[config.mk]
export PLATFORM = ihp-sg13g2
export DESIGN_NAME = id_ex_stage
export DESIGN_NICKNAME = d
export VERILOG_FILES = /design/src/rtl/id_ex_stage_pkg.sv /design/src/rtl/id_ex_stage_forward_mux.sv /design/src/rtl/id_ex_stage.sv
export SDC_FILE = /design/constraint.sdc
export NUM_CORES = 1
export LEC_CHECK = 0
export ABC_AREA = 1
export BUFFER_PORTS_ARGS = -buffer_cell sg13g2_buf_2
export CAP_MARGIN = 20
export CORE_MARGIN = 24
export CORE_UTILIZATION = 47
export CTS_CLUSTER_DIAMETER = 60
export DETAILED_ROUTE_END_ITERATION = 7
export PLACE_DENSITY = 0.81
export SLEW_MARGIN = 30
export SYNTH_ARGS = -nofsm -noshare
export SYNTH_HDL_FRONTEND = slang
export SYNTH_SLANG_ARGS = --single-unit
[constraint.sdc]
create_clock -name clk -period 1.32 [get_ports clk]
set_clock_uncertainty 0.2 [all_clocks]
set_input_delay 0.264 -clock clk [delete_from_list [all_inputs] [get_ports clk]]
set_output_delay 0.264 -clock clk [all_outputs]
set_load 0.1 [all_outputs]
[src/rtl/id_ex_stage_pkg.sv]
// Shared constants for the ID/EX stage: default datapath widths and the ALU opcode encoding.
package id_ex_stage_pkg;

    localparam int DEF_DATA_W = 16;
    localparam int DEF_REG_AW = 4;

    // ALU opcode encoding shared with the decoder and the ALU
    localparam logic [7:0] OP_EMPTY = 8'h0B;
    localparam logic [7:0] OP_ADD   = 8'h19;

endpackage

[src/rtl/id_ex_stage_forward_mux.sv]
// Per-operand bypass selector: EX/MEM result beats MEM/WB data, which beats the register file.
module forward_mux
    import id_ex_stage_pkg::*;
#(
    parameter int DATA_W = DEF_DATA_W,
    parameter int REG_AW = DEF_REG_AW
) (
    input  logic              use_reg,
    input  logic [REG_AW-1:0] addr,
    input  logic [DATA_W-1:0] rf_data,
    input  logic              exm_reg_write,
    input  logic              exm_mem_read,
    input  logic [REG_AW-1:0] exm_rd_addr,
    input  logic [DATA_W-1:0] exm_result,
    input  logic              mw_reg_write,
    input  logic [REG_AW-1:0] mw_rd_addr,
    input  logic [DATA_W-1:0] mw_data,
    output logic [DATA_W-1:0] data
);

    // A load in EX/MEM has no data yet, so it must not be bypassed from that stage
    always_comb begin
        data = rf_data;
        if (use_reg) begin
            if (exm_reg_write && !exm_mem_read && (exm_rd_addr == addr)) begin
                data = exm_result;
            end else if (mw_reg_write && (mw_rd_addr == addr)) begin
                data = mw_data;
            end
        end
    end

endmodule

[src/rtl/id_ex_stage.sv]
// ID/EX pipeline register with operand forwarding and load-use bubble insertion.
module id_ex_stage
    import id_ex_stage_pkg::*;
#(
    parameter int DATA_W = DEF_DATA_W,
    parameter int REG_AW = DEF_REG_AW
) (
    input  logic              clk,
    input  logic              rst,
    input  logic              stall,
    input  logic              flush,
    input  logic              id_valid,
    input  logic [7:0]        id_opcode,
    input  logic [REG_AW-1:0] id_rs_addr,
    input  logic [REG_AW-1:0] id_rt_addr,
    input  logic              id_use_rs,
    input  logic              id_use_rt,
    input  logic [DATA_W-1:0] id_rs_data,
    input  logic [DATA_W-1:0] id_rt_data,
    input  logic [DATA_W-1:0] id_imm,
    input  logic              id_use_imm,
    input  logic [REG_AW-1:0] id_rd_addr,
    input  logic              id_reg_write,
    input  logic              id_mem_read,
    input  logic              id_mem_write,
    input  logic              exm_reg_write,
    input  logic              exm_mem_read,
    input  logic [REG_AW-1:0] exm_rd_addr,
    input  logic [DATA_W-1:0] exm_result,
    input  logic              mw_reg_write,
    input  logic [REG_AW-1:0] mw_rd_addr,
    input  logic [DATA_W-1:0] mw_data,
    output logic              load_use_stall,
    output logic              ex_valid,
    output logic [7:0]        ex_opcode,
    output logic [DATA_W-1:0] ex_input1,
    output logic [DATA_W-1:0] ex_input2,
    output logic [DATA_W-1:0] ex_store_data,
    output logic [REG_AW-1:0] ex_rd_addr,
    output logic              ex_reg_write,
    output logic              ex_mem_read,
    output logic              ex_mem_write
);

    logic [REG_AW-1:0] ex_rs_addr, ex_rt_addr;
    logic              ex_use_rs, ex_use_rt, ex_use_imm;
    logic [DATA_W-1:0] ex_rs_data, ex_rt_data, ex_imm;
    logic [DATA_W-1:0] fwd_rs, fwd_rt;

    logic              nxt_valid, nxt_use_rs, nxt_use_rt, nxt_use_imm;
    logic              nxt_reg_write, nxt_mem_read, nxt_mem_write;
    logic [7:0]        nxt_opcode;
    logic [REG_AW-1:0] nxt_rs_addr, nxt_rt_addr, nxt_rd_addr;
    logic [DATA_W-1:0] nxt_rs_data, nxt_rt_data, nxt_imm;

    assign load_use_stall = ex_valid && ex_mem_read && ex_reg_write && id_valid &&
                            ((id_use_rs && (id_rs_addr == ex_rd_addr)) ||
                             (id_use_rt && (id_rt_addr == ex_rd_addr)));

    // Next contents default to a bubble; a real capture gates its controls with id_valid
    always_comb begin
        nxt_valid     = 1'b0;
        nxt_opcode    = OP_EMPTY;
        nxt_rs_addr   = '0;
        nxt_rt_addr   = '0;
        nxt_use_rs    = 1'b0;
        nxt_use_rt    = 1'b0;
        nxt_rs_data   = '0;
        nxt_rt_data   = '0;
        nxt_imm       = '0;
        nxt_use_imm   = 1'b0;
        nxt_rd_addr   = '0;
        nxt_reg_write = 1'b0;
        nxt_mem_read  = 1'b0;
        nxt_mem_write = 1'b0;
        if (!flush && !load_use_stall) begin
            nxt_valid     = id_valid;
            nxt_opcode    = id_valid ? id_opcode : OP_EMPTY;
            nxt_rs_addr   = id_rs_addr;
            nxt_rt_addr   = id_rt_addr;
            nxt_use_rs    = id_use_rs && id_valid;
            nxt_use_rt    = id_use_rt && id_valid;
            nxt_rs_data   = id_rs_data;
            nxt_rt_data   = id_rt_data;
            nxt_imm       = id_imm;
            nxt_use_imm   = id_use_imm && id_valid;
            nxt_rd_addr   = id_rd_addr;
            nxt_reg_write = id_reg_write && id_valid;
            nxt_mem_read  = id_mem_read && id_valid;
            nxt_mem_write = id_mem_write && id_valid;
        end
    end

    // flush overrides stall, so the register updates whenever either flush or no stall
    always_ff @(posedge clk or negedge rst) begin
        if (!rst) begin
            ex_valid     <= 1'b0;
            ex_opcode    <= OP_EMPTY;
            ex_rs_addr   <= '0;
            ex_rt_addr   <= '0;
            ex_use_rs    <= 1'b0;
            ex_use_rt    <= 1'b0;
            ex_rs_data   <= '0;
            ex_rt_data   <= '0;
            ex_imm       <= '0;
            ex_use_imm   <= 1'b0;
            ex_rd_addr   <= '0;
            ex_reg_write <= 1'b0;
            ex_mem_read  <= 1'b0;
            ex_mem_write <= 1'b0;
        end else if (flush || !stall) begin
            ex_valid     <= nxt_valid;
            ex_opcode    <= nxt_opcode;
            ex_rs_addr   <= nxt_rs_addr;
            ex_rt_addr   <= nxt_rt_addr;
            ex_use_rs    <= nxt_use_rs;
            ex_use_rt    <= nxt_use_rt;
            ex_rs_data   <= nxt_rs_data;
            ex_rt_data   <= nxt_rt_data;
            ex_imm       <= nxt_imm;
            ex_use_imm   <= nxt_use_imm;
            ex_rd_addr   <= nxt_rd_addr;
            ex_reg_write <= nxt_reg_write;
            ex_mem_read  <= nxt_mem_read;
            ex_mem_write <= nxt_mem_write;
        end
    end

    forward_mux #(.DATA_W(DATA_W), .REG_AW(REG_AW)) u_fwd_rs (
        .use_reg       (ex_use_rs),
        .addr          (ex_rs_addr),
        .rf_data       (ex_rs_data),
        .exm_reg_write (exm_reg_write),
        .exm_mem_read  (exm_mem_read),
        .exm_rd_addr   (exm_rd_addr),
        .exm_result    (exm_result),
        .mw_reg_write  (mw_reg_write),
        .mw_rd_addr    (mw_rd_addr),
        .mw_data       (mw_data),
        .data          (fwd_rs)
    );

    forward_mux #(.DATA_W(DATA_W), .REG_AW(REG_AW)) u_fwd_rt (
        .use_reg       (ex_use_rt),
        .addr          (ex_rt_addr),
        .rf_data       (ex_rt_data),
        .exm_reg_write (exm_reg_write),
        .exm_mem_read  (exm_mem_read),
        .exm_rd_addr   (exm_rd_addr),
        .exm_result    (exm_result),
        .mw_reg_write  (mw_reg_write),
        .mw_rd_addr    (mw_rd_addr),
        .mw_data       (mw_data),
        .data          (fwd_rt)
    );

    assign ex_input1     = fwd_rs;
    assign ex_input2     = ex_use_imm ? ex_imm : fwd_rt;
    assign ex_store_data = fwd_rt;

endmodule

==> summary.txt, run 1 <==
Global routing
  – Maximum number of pins on one net before global-route repair: 17
  – GRT Util Overall: 0.127
  – First-pass GRT wire length: 47100 um
  – Number of antenna violations at the first check in global routing: 0
  – Via count of the first global-routing pass: 6098
  – Global route total overflow: 0

Placed design
  – Worst slack at placement: -510 ps
  – Quantity of I/O buffers inserted on ports: 186
  – Final weighted congestion of routability-driven global placement: 0.607
  – Estimated wirelength of the detail-placed design: about 22000 um

Clocking
  – H-Tree Level Count: 4
  – Register clock-pin slew on the reported worst setup and hold paths: about 40 ps
  – CTS tree: built
  – CTS sink count: 75
  – Max Root-Sink Buffers: 2
  – Skew-Pair Late Insertion Delay: 340 ps
  – CTS Buf Count: 17
  – Root buffer cell: sg13g2_buf_4

Worst setup path
  – Worst setup path category: reg -> out
  – Data required time of the critical path: 860 ps
  – Total stage count of the critical path: 12
  – WP buf/inv: 4
  – Worst path top cell family by delay: simple AND/OR/NAND/NOR gates
  – Critical path cell sequence: buf_2, nor2_2, nor2_2, nand3_1, buf_2, nand2_2, nand2_2, buf_4, nand2_2, nand3_1, nand2_2, buf_16
  – CP peak stage delay: 210 ps
  – Endpoint kind of the worst setup timing path: output port
  – CP max-delay cell: sg13g2_dfrbpq_2
  – Arrival time at the worst endpoint: ~1600 ps
  – Type of origin of the critical path: register
  – Crit-path most repeated cell: sg13g2_nand2_2
  – Critical Path Fanout Max: 6
  – Count of cells along the worst register-to-register path: 11

Route
  – Vias per cell: 6.07
  – Routed length per placed instance: 32.0 um
  – Post-route DRC: 0
  – Vias: 6575
  – Final routed wirelength across all metal layers: 34700 um
  – Initial DRC Count: 584
  – Final antenna-violating net count: 0
  – Initial DRT Pass Iterations: 5

Timing
  – Achievable Freq: around 490 MHz
  – Setup repair after global routing missed its margin: yes
  – Hold Violations, Final: 0
  – Max-slew violation total from the final report: 0
  – Actual transition at the worst max-transition pin: 232 ps
  – Worst slew slack as a fraction of its limit: 0.908
  – Fin crit period: 2060 ps
  – Fraction of the cycle the final worst path needs: 1.56
  – Number of endpoints failing setup at the final stage: 124
  – Max-fanout violation count: 1
  – Final WS setup: -741 ps

Floorplanning
  – Die X-Extent: 184 um
  – Inserted tap cell count: 0
  – I/O pin count: 187
  – Die ar.: 0.0339 mm2
  – Standard-cell rows: 35
  – Area of the core: 0.0180 mm2
  – Effective utilization at floorplan: 0.485
  – Die span in y: 184 um

Finish
  – Inserted Diodes: 0
  – Final-stage net count: roughly 1200
  – Post-layout utilization of the core: 0.885
  – Fraction of final layout cells with drive strength greater than 1: 0.387
  – Area overhead of the layout relative to synthesis: 82.5%

Synthesis
  – Library cell occupying the most area in the post-synthesis netlist: sg13g2_dfrbpq_1
  – Distinct cell type count of the synthesized netlist: 23
  – Register bit count reported by yosys: 75
  – Synth top area share: 0.422
  – Sequential fraction of the synthesis area: 0.422
  – Ranking of synthesized cells by area: sg13g2_dfrbpq_1, sg13g2_nand2_1, sg13g2_o21ai_1
  – Gate count of the mapped netlist: 675
  – Syn Nets: roughly 800
  – Yosys warning total: 1
  – Mapped Area: 0.00871 mm2
  – Mapped Avg Cell Area: between 10 and 15 um2

Outcome
  – Run status: complete, but fails checks
  – Violations in the final reports: fanout limit, setup timing

Pwr
  – Static Leakage: 360 nW
  – Worst ir drop on vdd: between 9 and 10 mV
  – Pwr dens: 426 mW/mm2

Worst hold path
  – Hold Path Stages: 5
  – Hold crit path type: in -> reg

Job
  – Max-capacitance violation count: 0
==> Yosys cell counts (all sizes together) <==
library cell / count
a21oi: 34
and2: 18
buf: 40
dfrbpq: 75
inv: 54
nand2: 263
nand2b: 21
nand3: 22
nand4: 16
nor2: 46
nor2b: 5
nor3: 4
o21ai: 62
xnor2: 5
xor2: 10
==> worst paths after layout <==
path | from | slack, ps | endpoint
worst max-delay path | ex_rt_addr[0] | -740 | ex_input2[14]
worst min-delay path | flush | 60 | ex_rt_data[14]
worst max register to register | ex_rd_addr[2] | -270 | ex_rs_data[8]
worst min register to register | ex_imm[0] | 90 | ex_imm[0]
max in group asynchronous | rst | 230 | ex_rs_data[3]
min in group asynchronous | rst | 340 | ex_rt_data[2]
==> flip-flops by register name, summed over array words and instances, names as in the netlist, 4 cells and up <==
| signal | count |
|---|---|
| ex_imm | 16 |
| ex_opcode | 8 |
| ex_rd_addr | 4 |
| ex_rs_addr | 4 |
| ex_rs_data | 16 |
| ex_rt_addr | 4 |
| ex_rt_data | 16 |
==> where the power goes <==
part           internal, W  switching (W)  total (W)
combinational     0.000846       0.000910    0.00176
sequential         0.00321      0.0000575    0.00327
clock              0.00101       0.000732    0.00174
total              0.00507        0.00170    0.00677
==> tightest hold or removal path: stages <==
cell and delay [ps]:
sg13g2_buf_2 60, sg13g2_nor2_1 60, sg13g2_buf_8 100, sg13g2_nand2_1 40, sg13g2_o21ai_1 40
==> cells in the final DEF (no fill, tap or decap) <==
| cell | count |
|---|---|
| sg13g2_dlygate4sd3_1 | 77 |
| sg13g2_buf_8 | 49 |
| sg13g2_xor2_1 | 10 |
| sg13g2_nor3_1 | 1 |
| sg13g2_nand4_1 | 16 |
| sg13g2_dfrbpq_2 | 11 |
| sg13g2_nor3_2 | 3 |
| sg13g2_nor2b_1 | 4 |
| sg13g2_a21oi_1 | 16 |
| sg13g2_and2_2 | 16 |
| sg13g2_nor2_2 | 12 |
| sg13g2_and2_1 | 2 |
| sg13g2_buf_2 | 166 |
| sg13g2_nand2_2 | 73 |
| sg13g2_nor2_1 | 34 |
| sg13g2_buf_4 | 8 |
| sg13g2_xnor2_1 | 5 |
| sg13g2_a21oi_2 | 18 |
| sg13g2_nand2b_1 | 21 |
| sg13g2_nand2_1 | 190 |
| sg13g2_inv_2 | 4 |
| sg13g2_inv_16 | 1 |
| sg13g2_o21ai_1 | 62 |
| sg13g2_nand3_1 | 22 |
| sg13g2_nor2b_2 | 1 |
| sg13g2_dfrbpq_1 | 64 |
| sg13g2_inv_1 | 54 |
| sg13g2_buf_1 | 86 |
| sg13g2_buf_16 | 57 |
==> logic make-up (layout without fill, tap and decap cells) <==
kind of cell,Yosys count,count (layout),synth area share
DFF,75,75,0.422
and+or+nand+nor,395,395,0.361
buffers and inverters,94,502,0.0912
AOI/OAI and AO/OA,96,96,0.101
xor gates and xnor gates,15,15,0.0250
==> what timing repair did <==
| action | 4_1_cts | 5_1_grt |
|---|---|---|
| endpoints found under the hold margin | 75 | 0 |
| endpoints found under the setup margin | 105 | 127 |
| gates resized for setup | 40 | 57 |
| setup buffers | 18 | 17 |
| hold buffers | 77 | 0 |
| pin swaps | 27 | 34 |
==> stage by stage <==
step                power (W)  hold WS, ps  setup TNS, ps  instances  area [um2]
finish                0.00677         59.4         -50160       1083       15900
global route          0.00695         46.2         -58700       1083       15900
CTS                   0.00661         19.6         -43060       1075       15500
detailed placement    0.00477         80.2         -33280        952       13400
global placement      0.00475         76.6         -27640        950       13400
floorplan             0.00401         67.6         -19430        675        9020
==> layout make-up <==
type / instances / area, um2
Multi-Input combinational cell: 506 / 4600
Clock buffer: 27 / 464
Sequential cell: 75 / 3690
Timing Repair Buffer: 416 / 6780
Clock inverter: 5 / 27.2
Fill cell: 519 / 2070
Inverter: 54 / 330
==> metal layers <==
layer	vias up	track usage	wire, um
Metal1	2987	-	-
Metal2	3092	0.338	17700
Metal3	494	0.177	13200
Metal4	2	0.0122	3800
Metal5	-	0	1
(Power assumes the default switching activity.)
==> run 2, diff against run 1 <==
- ABC_AREA: 1 -> not set
- PLACE_DENSITY: 0.81 -> 0.82
==> run 2 against run 1 <==
Compared with the run above:
- the flow still finishes with violations (fanout limit, setup timing)
- combinational power barely moved
- setup slack got worse by 200 ps
- core utilization rose by 3.7 points
- die area down 3.8%
- clock power is 7% higher
- flip-flop and latch count unchanged
- first-iteration DRC count is 59% higher
- wire length grew 20%
- maximum frequency decreased by 8.9%
- largest cell class unchanged
- highest routed layer unchanged
==> summary.txt, run 2 <==
Outcome
  – Run status: complete, but fails checks
  – Violations in the final reports: fanout limit, setup timing

Finish
  – Fraction of final layout cells with drive strength greater than 1: 0.357 (-0.0303)
  – Count of non-filler cells in the finished layout: 959 (-11%)
  – Regs by FF count: ex_imm: 16 flops, ex_rs_data: 16 flops, ex_rt_data: 16 flops
  – Leading cell type in the layout, fill and taps excluded: sg13g2_buf_2
  – Filler Cell Count: 355 (-32%)
  – Commonest cells after routing, fill and taps aside: sg13g2_buf_2, sg13g2_buf_1, sg13g2_nand2_1
  – Fin area: 0.0157 mm2 (-1.3%)
  – Final-stage net count: 1068 (-10%)
  – Area overhead of the layout relative to synthesis: 89.9%
  – Inserted Diodes: 0 (unchanged)

Placed design
  – Final weighted congestion of routability-driven global placement: 0.609 (+0.41%)
  – Cell count after placement: 819 (-14%)
  – Cell Area, Placed: 0.0128 mm2 (-4.5%)
  – Quantity of I/O buffers inserted on ports: 186 (unchanged)
  – Estimated wirelength of the detail-placed design: 22600 um (+3.1%)

Synthesis
  – Ranking of synthesized cells by area: sg13g2_dfrbpq_1, sg13g2_nand2_1, sg13g2_o21ai_1
  – Synth Flop Type: sg13g2_dfrbpq_1
  – Leading cell types by count after synthesis: sg13g2_nand2_1, sg13g2_o21ai_1, sg13g2_dfrbpq_1, sg13g2_nand3b_1
  – Yosys warning total: 1 (unchanged)
  – Mapped Area: 0.00826 mm2 (-5.2%)
  – Syn Nets: 653 (-18%)
  – Library cell occupying the most area in the post-synthesis netlist: sg13g2_dfrbpq_1
  – Register bit count reported by yosys: 75 (unchanged)
  – Distinct cell type count of the synthesized netlist: 27 (+17%)
  – Mapped Avg Cell Area: 15.6 um2 (+21%)
  – Sequential fraction of the synthesis area: 0.445 (+0.0230)
  – Synth top area share: 0.445 (+0.0230)
  – Gate count of the mapped netlist: 531 (-21%)
  – Most numerous cell in the Yosys netlist: sg13g2_nand2_1

Worst setup path
  – Critical Path Fanout Max: 8 (+2)
  – Start of the worst register-to-register path: ex_rd_addr[2]
  – Setup slack of the most critical reg-to-reg path: -380 ps (-110 ps)
  – Count of cells along the worst register-to-register path: 11 (unchanged)
  – Endpoint of the lowest-slack register-to-register path: ex_imm[10]
  – Endpoint kind of the worst setup timing path: output port
  – Arrival time at the worst endpoint: 1800 ps (+200 ps)
  – Type of origin of the critical path: register
  – Data required time of the critical path: 860 ps (about the same)
  – Worst setup path category: reg -> out

Global routing
  – Number of antenna violations at the first check in global routing: 0 (unchanged)
  – First-pass GRT wire length: 51900 um (+10%)
  – Global route total overflow: 0 (unchanged)
  – Maximum number of pins on one net before global-route repair: 17 (unchanged)
  – Via count of the first global-routing pass: 6138 (+0.66%)
  – GRT Util Overall: 0.145 (+0.0186)

Pwr
  – Internal power: 0.00505 W (-0.49%)
  – Part of the power in registers: 0.477 (-0.006)
  – Pwr dens: 439 mW/mm2 (+3.2%)
  – Reported net switching power: 0.00185 W (+8.7%)
  – Net switching fraction of the power: 0.268 (+0.0169)
  – Proportion of power drawn by the clock network: 0.269 (+0.012)
  – Worst ir drop on vdd: 8.67 mV (-4.1%)
  – Static Leakage: 336 nW (-6.8%)
  – Comb power frac: 0.254 (-0.005)

Timing
  – Max-slew violation total from the final report: 0 (unchanged)
  – Number of endpoints failing setup at the final stage: 124 (unchanged)
  – Setup repair after global routing missed its margin: yes
  – Achievable Freq: 442 MHz (-8.9%)
  – Final WS setup: -943 ps (-202 ps)
  – Max-fanout violation count: 1 (unchanged)
  – Actual transition at the worst max-transition pin: 292 ps (+60.1 ps)
  – Worst slew slack as a fraction of its limit: 0.884 (-0.0240)
  – Fin crit period: 2260 ps (+202 ps)
  – Hold Violations, Final: 0 (unchanged)
  – Fin Setup TNS: -55530 ps (-5370 ps)
  – Fraction of the cycle the final worst path needs: 1.71 (+0.153)

Floorplanning
  – Effective utilization at floorplan: 0.485 (about the same)
  – Inserted tap cell count: 0 (unchanged)
  – I/O pin count: 187 (unchanged)
  – Die X-Extent: 181 um (-1.9%)
  – Standard-cell rows: 34 (-2.9%)
  – Die span in y: 181 um (-1.9%)
  – Area of the core: 0.0170 mm2 (-5.3%)
  – Die ar.: 0.0326 mm2 (-3.8%)

Clocking
  – Skew-Pair Late Insertion Delay: 350 ps (about the same)
  – Root buffer cell: sg13g2_buf_4
  – Register clock-pin slew on the reported worst setup and hold paths: 40 ps (about the same)
  – CTS Buf Count: 17 (unchanged)
  – Max Root-Sink Buffers: 2 (unchanged)
  – H-Tree Level Count: 4 (unchanged)
  – CTS sink count: 75 (unchanged)
  – CTS tree: built

Route
  – Post-route DRC: 0 (unchanged)
  – Final antenna-violating net count: 0 (unchanged)
  – Initial DRC Count: 927 (+59%)
  – Vias per cell: 7.26 (+20%)
  – Final routed wirelength across all metal layers: 41700 um (+20%)
  – Routed length per placed instance: 43.4 um (+36%)
  – Vias: 6965 (+5.9%)
  – Initial DRT Pass Iterations: 5 (unchanged)

Worst hold path
  – Hold Path Stages: 4 (-1)
  – Worst Hold Path EP: ex_rs_addr[1]
  – Hold crit path type: in -> reg
  – Hold path start: id_rs_addr[1]

Job
  – Max-capacitance violation count: 0 (unchanged)
==> run 2: cell count changes after synthesis, moves of 12 or more <==
cell,delta
sg13g2_nand2_2,-23
sg13g2_nand2_1,-128
sg13g2_a21oi_1,-16
sg13g2_and2_1,-14
sg13g2_a22oi_1,+34
sg13g2_mux2_1,+26
sg13g2_nand3b_1,+51
sg13g2_nand2b_1,-20
sg13g2_inv_1,-17
sg13g2_o21ai_1,+15
sg13g2_nand4_1,-14
sg13g2_nand3_1,-12
sg13g2_nor2_1,-40
==> run 2: cell type report <==
type	count	area (um2)	share of cell area
multi-input cells	376	4030	0.257
clock inverters	5	27.2	0.00174
inverters	34	185	0.0118
flip-flops and latches	75	3700	0.236
clock buffers	27	464	0.0296
repair buffers	442	7280	0.464
==> run 2: cells by family after synthesis <==
group	after synthesis	synth area share
AO/OA/AOI/OAI	128	0.149
XOR/XNOR	23	0.0404
buffers and inverters	80	0.0815
flip-flops	75	0.445
multiplexers	32	0.0716
AND/OR/NAND/NOR	193	0.213
==> run 2: power groups by stage <==
stage,sequential (W),clock [W],combinational (W)
2_1_floorplan,0.00334,0,0.000632
3_3_place_gp,0.00329,0,0.00143
3_5_place_dp,0.00330,0,0.00146
4_1_cts,0.00327,0.00168,0.00162
5_1_grt,0.00329,0.00192,0.00180
6_report,0.00329,0.00186,0.00175
==> run 2: how the worst max path moves through the flow <==
stage | slack [ps] | start | cells past startpoint | end
floorplan | -640 | exm_rd_addr[1] | 7 | ex_input2[10]
global placement | -600 | exm_rd_addr[1] | 10 | ex_input2[1]
detailed placement | -670 | mw_rd_addr[3] | 10 | ex_input2[1]
CTS | -880 | ex_rt_addr[0] | 9 | ex_input2[1]
global route | -1020 | ex_rt_addr[1] | 8 | ex_input2[5]
finish | -940 | ex_rt_addr[0] | 8 | ex_input2[5]
==> run 2: metal layers <==
metal	GRT usage	vias to the layer above	wire [um]
Metal1	-	2726	-
Metal2	0.405	3354	19400
Metal3	0.175	846	14300
Metal4	0.0311	39	7830
Metal5	0.00138	-	196
==> run 2: worst max-delay path: stages, from the launching register on <==
cell and delay [ps]:
sg13g2_dfrbpq_2 220, sg13g2_xor2_1 150, sg13g2_nor2_1 70, sg13g2_a221oi_1 180, sg13g2_buf_4 190, sg13g2_buf_8 90, sg13g2_a22oi_1 120, sg13g2_a22oi_1 270
sg13g2_buf_16 160
==> run 2: through the flow <==
step | setup slack (ps) | total power (W) | hold WS, ps | utilization
global placement | -599 | 0.00472 | 72.0 | 0.751
floorplan | -641 | 0.00397 | 62.3 | -
detailed placement | -670 | 0.00476 | 76.8 | 0.752
finish | -943 | 0.00689 | 47.0 | 0.921
CTS | -876 | 0.00657 | 1.01 | 0.883
global route | -1020 | 0.00701 | 19.0 | 0.921
==> run 2: timing repair <==
item,4_1_cts,5_1_grt
setup buffers,32,28
pin swaps,39,55
gates resized for setup,46,68
hold buffers,74,0
endpoints found under the setup margin,91,127
hold endpoints to repair,74,0
cloned,0,0
==> run 3, diff against run 2 <==
- BUFFER_PORTS_ARGS: -buffer_cell sg13g2_buf_2 -> -buffer_cell sg13g2_buf_4
==> run 3 against run 2 <==
Compared with the run above:
- the run still ends with fanout limit, setup timing unresolved
- setup slack got worse by 29 ps
- largest cell class unchanged
- sequential power is essentially flat
- wire length down 2.8%
- clock power decreased by 2%
- combinational power is 4% lower
- clock-buffer cell count is the same
- final area increased by 0.35%
- global-route usage shrank 0.48 points
- worst hold slack better by 4.0 ps
- core utilization increased by 0.32 points
- critical path depth grew 1
==> summary.txt, run 3 (synthesis results as in run 2) <==
Pwr
  – Pwr dens: 431 mW/mm2 (-2.0%)
  – Static Leakage: 323 nW (-3.9%)
  – Worst ir drop on vdd: 10.6 mV (+22%)

Clocking
  – Max Root-Sink Buffers: 2 (unchanged)
  – Root buffer cell: sg13g2_buf_4
  – Register clock-pin slew on the reported worst setup and hold paths: 40 ps (about the same)
  – CTS Buf Count: 17 (unchanged)
  – Skew-Pair Late Insertion Delay: 350 ps (about the same)
  – CTS tree: built
  – H-Tree Level Count: 4 (unchanged)
  – CTS sink count: 75 (unchanged)

Timing
  – Achievable Freq: 436 MHz (-1.3%)
  – Actual transition at the worst max-transition pin: 285 ps (-7.17 ps)
  – Fin Setup TNS: -58170 ps (-2640 ps)
  – Hold Violations, Final: 0 (unchanged)
  – Fraction of the cycle the final worst path needs: 1.74 (+0.0217)
  – Number of endpoints failing setup at the final stage: 124 (unchanged)
  – Final WS setup: -972 ps (-28.7 ps)
  – Worst slew slack as a fraction of its limit: 0.887 (+0.00286)
  – Max-slew violation total from the final report: 0 (unchanged)
  – Max-fanout violation count: 1 (unchanged)
  – Fin crit period: 2290 ps (+28.7 ps)
  – Setup repair after global routing missed its margin: yes

Placed design
  – Estimated wirelength of the detail-placed design: 21300 um (-5.8%)
  – Cell Area, Placed: 0.0120 mm2 (-6.7%)
  – Final weighted congestion of routability-driven global placement: 0.629 (+3.3%)
  – Quantity of I/O buffers inserted on ports: 186 (unchanged)

Finish
  – Area overhead of the layout relative to synthesis: 90.5%
  – Fraction of final layout cells with drive strength greater than 1: 0.376 (+0.0190)
  – Fin area: 0.0157 mm2 (+0.35%)
  – Regs by FF count: ex_imm: 16 flops, ex_rs_data: 16 flops, ex_rt_data: 16 flops
  – Final-stage net count: 1070 (+0.19%)
  – Inserted Diodes: 0 (unchanged)
  – Commonest cells after routing, fill and taps aside: sg13g2_buf_4, sg13g2_buf_1, sg13g2_buf_8
  – Leading cell type in the layout, fill and taps excluded: sg13g2_buf_4

Route
  – Final antenna-violating net count: 0 (unchanged)
  – Routed length per placed instance: 42.1 um (-3.0%)
  – Vias: 6875 (-1.3%)
  – Initial DRT Pass Iterations: 5 (unchanged)
  – Post-route DRC: 0 (unchanged)
  – Final routed wirelength across all metal layers: 40500 um (-2.8%)
  – Initial DRC Count: 900 (-2.9%)
  – Vias per cell: 7.15 (-1.5%)

Outcome
  – Violations in the final reports: fanout limit, setup timing
  – Run status: complete, but fails checks

Worst setup path
  – Critical Path Fanout Max: 8 (unchanged)
  – Data required time of the critical path: 860 ps (about the same)
  – Type of origin of the critical path: register
  – Source of the critical timing path: ex_rt_addr[0]
  – Arrival time at the worst endpoint: 1830 ps (+30 ps)
  – Setup slack of the most critical reg-to-reg path: -450 ps (-70 ps)
  – Endpoint kind of the worst setup timing path: output port
  – Worst setup path category: reg -> out
  – Start of the worst register-to-register path: ex_rd_addr[0]

Floorplanning
  – I/O pin count: 187 (unchanged)
  – Effective utilization at floorplan: 0.485 (unchanged)
  – Area of the core: 0.0170 mm2 (unchanged)
  – Die X-Extent: 181 um (unchanged)
  – Die ar.: 0.0326 mm2 (unchanged)
  – Die span in y: 181 um (unchanged)
  – Inserted tap cell count: 0 (unchanged)
  – Standard-cell rows: 34 (unchanged)

Global routing
  – Via count of the first global-routing pass: 6079 (-0.96%)
  – First-pass GRT wire length: 50700 um (-2.3%)
  – Number of antenna violations at the first check in global routing: 0 (unchanged)
  – GRT Util Overall: 0.140 (-0.00481)
  – Maximum number of pins on one net before global-route repair: 17 (unchanged)
  – Global route total overflow: 0 (unchanged)

Worst hold path
  – Hold path start: id_valid
  – Hold crit path type: in -> reg

Job
  – Max-capacitance violation count: 0 (unchanged)
## run 3: worst max-delay path: stages, from the launching register on
cell             delay [ps]
sg13g2_dfrbpq_2         220
sg13g2_xnor2_1          120
sg13g2_nand4_1          170
sg13g2_a221oi_1         130
sg13g2_buf_2            160
sg13g2_buf_2            100
sg13g2_buf_8             80
sg13g2_a22oi_1          110
sg13g2_a22oi_1          210
sg13g2_buf_8            170
## run 3: layer usage
layer   global-route usage  routed length, um
Metal2               0.393              19200
Metal3               0.172              14000
Metal4              0.0266               7080
Metal5                   0                228
## run 3: final cells by class
| type | count | area [um2] |
|---|---|---|
| timing repair buffer | 444 | 7240 |
| sequential | 75 | 3690 |
| inverter | 34 | 185 |
| multi-input combinational | 376 | 4120 |
| fill | 355 | 1290 |
| clock inverter | 5 | 27.2 |
| clock buffer | 27 | 464 |
## run 3: path summary, 6_finish.rpt
kind,endpoint,cells past startpoint
worst max-delay path,ex_input2[10],9
max in group asynchronous,ex_rs_addr[1],4
worst min register to register,ex_rs_data[3],2
min in group asynchronous,ex_rt_data[12],2
worst max register to register,ex_imm[13],9
worst min-delay path,ex_use_rs,4
## run 3: power breakdown
group | total (W) | internal [W] | switching (W)
registers | 0.00329 | 0.00321 | 0.0000751
logic | 0.00168 | 0.000771 | 0.000905
clock network | 0.00182 | 0.00101 | 0.000805
total | 0.00678 | 0.00500 | 0.00178
## run 3: timing repair
item	in CTS	in global routing
hold buffers	78	0
gates resized for setup	127	63
endpoints found under the setup margin	106	128
endpoints found under the hold margin	75	0
setup buffers	25	30
pin swaps	73	52
## run 3: stage by stage
stage / hold WS (ps) / power (W) / utilization / setup WS, ps / std cells
after floorplan: 62.3 / 0.00397 / - / -641 / 531
after global placement: 73.3 / 0.00450 / 0.702 / -589 / 810
after detailed placement: 78.6 / 0.00453 / 0.702 / -661 / 810
after CTS: 7.17 / 0.00645 / 0.885 / -782 / 940
after global routing: 37.8 / 0.00691 / 0.924 / -1080 / 961
final: 50.9 / 0.00678 / 0.924 / -972 / 961
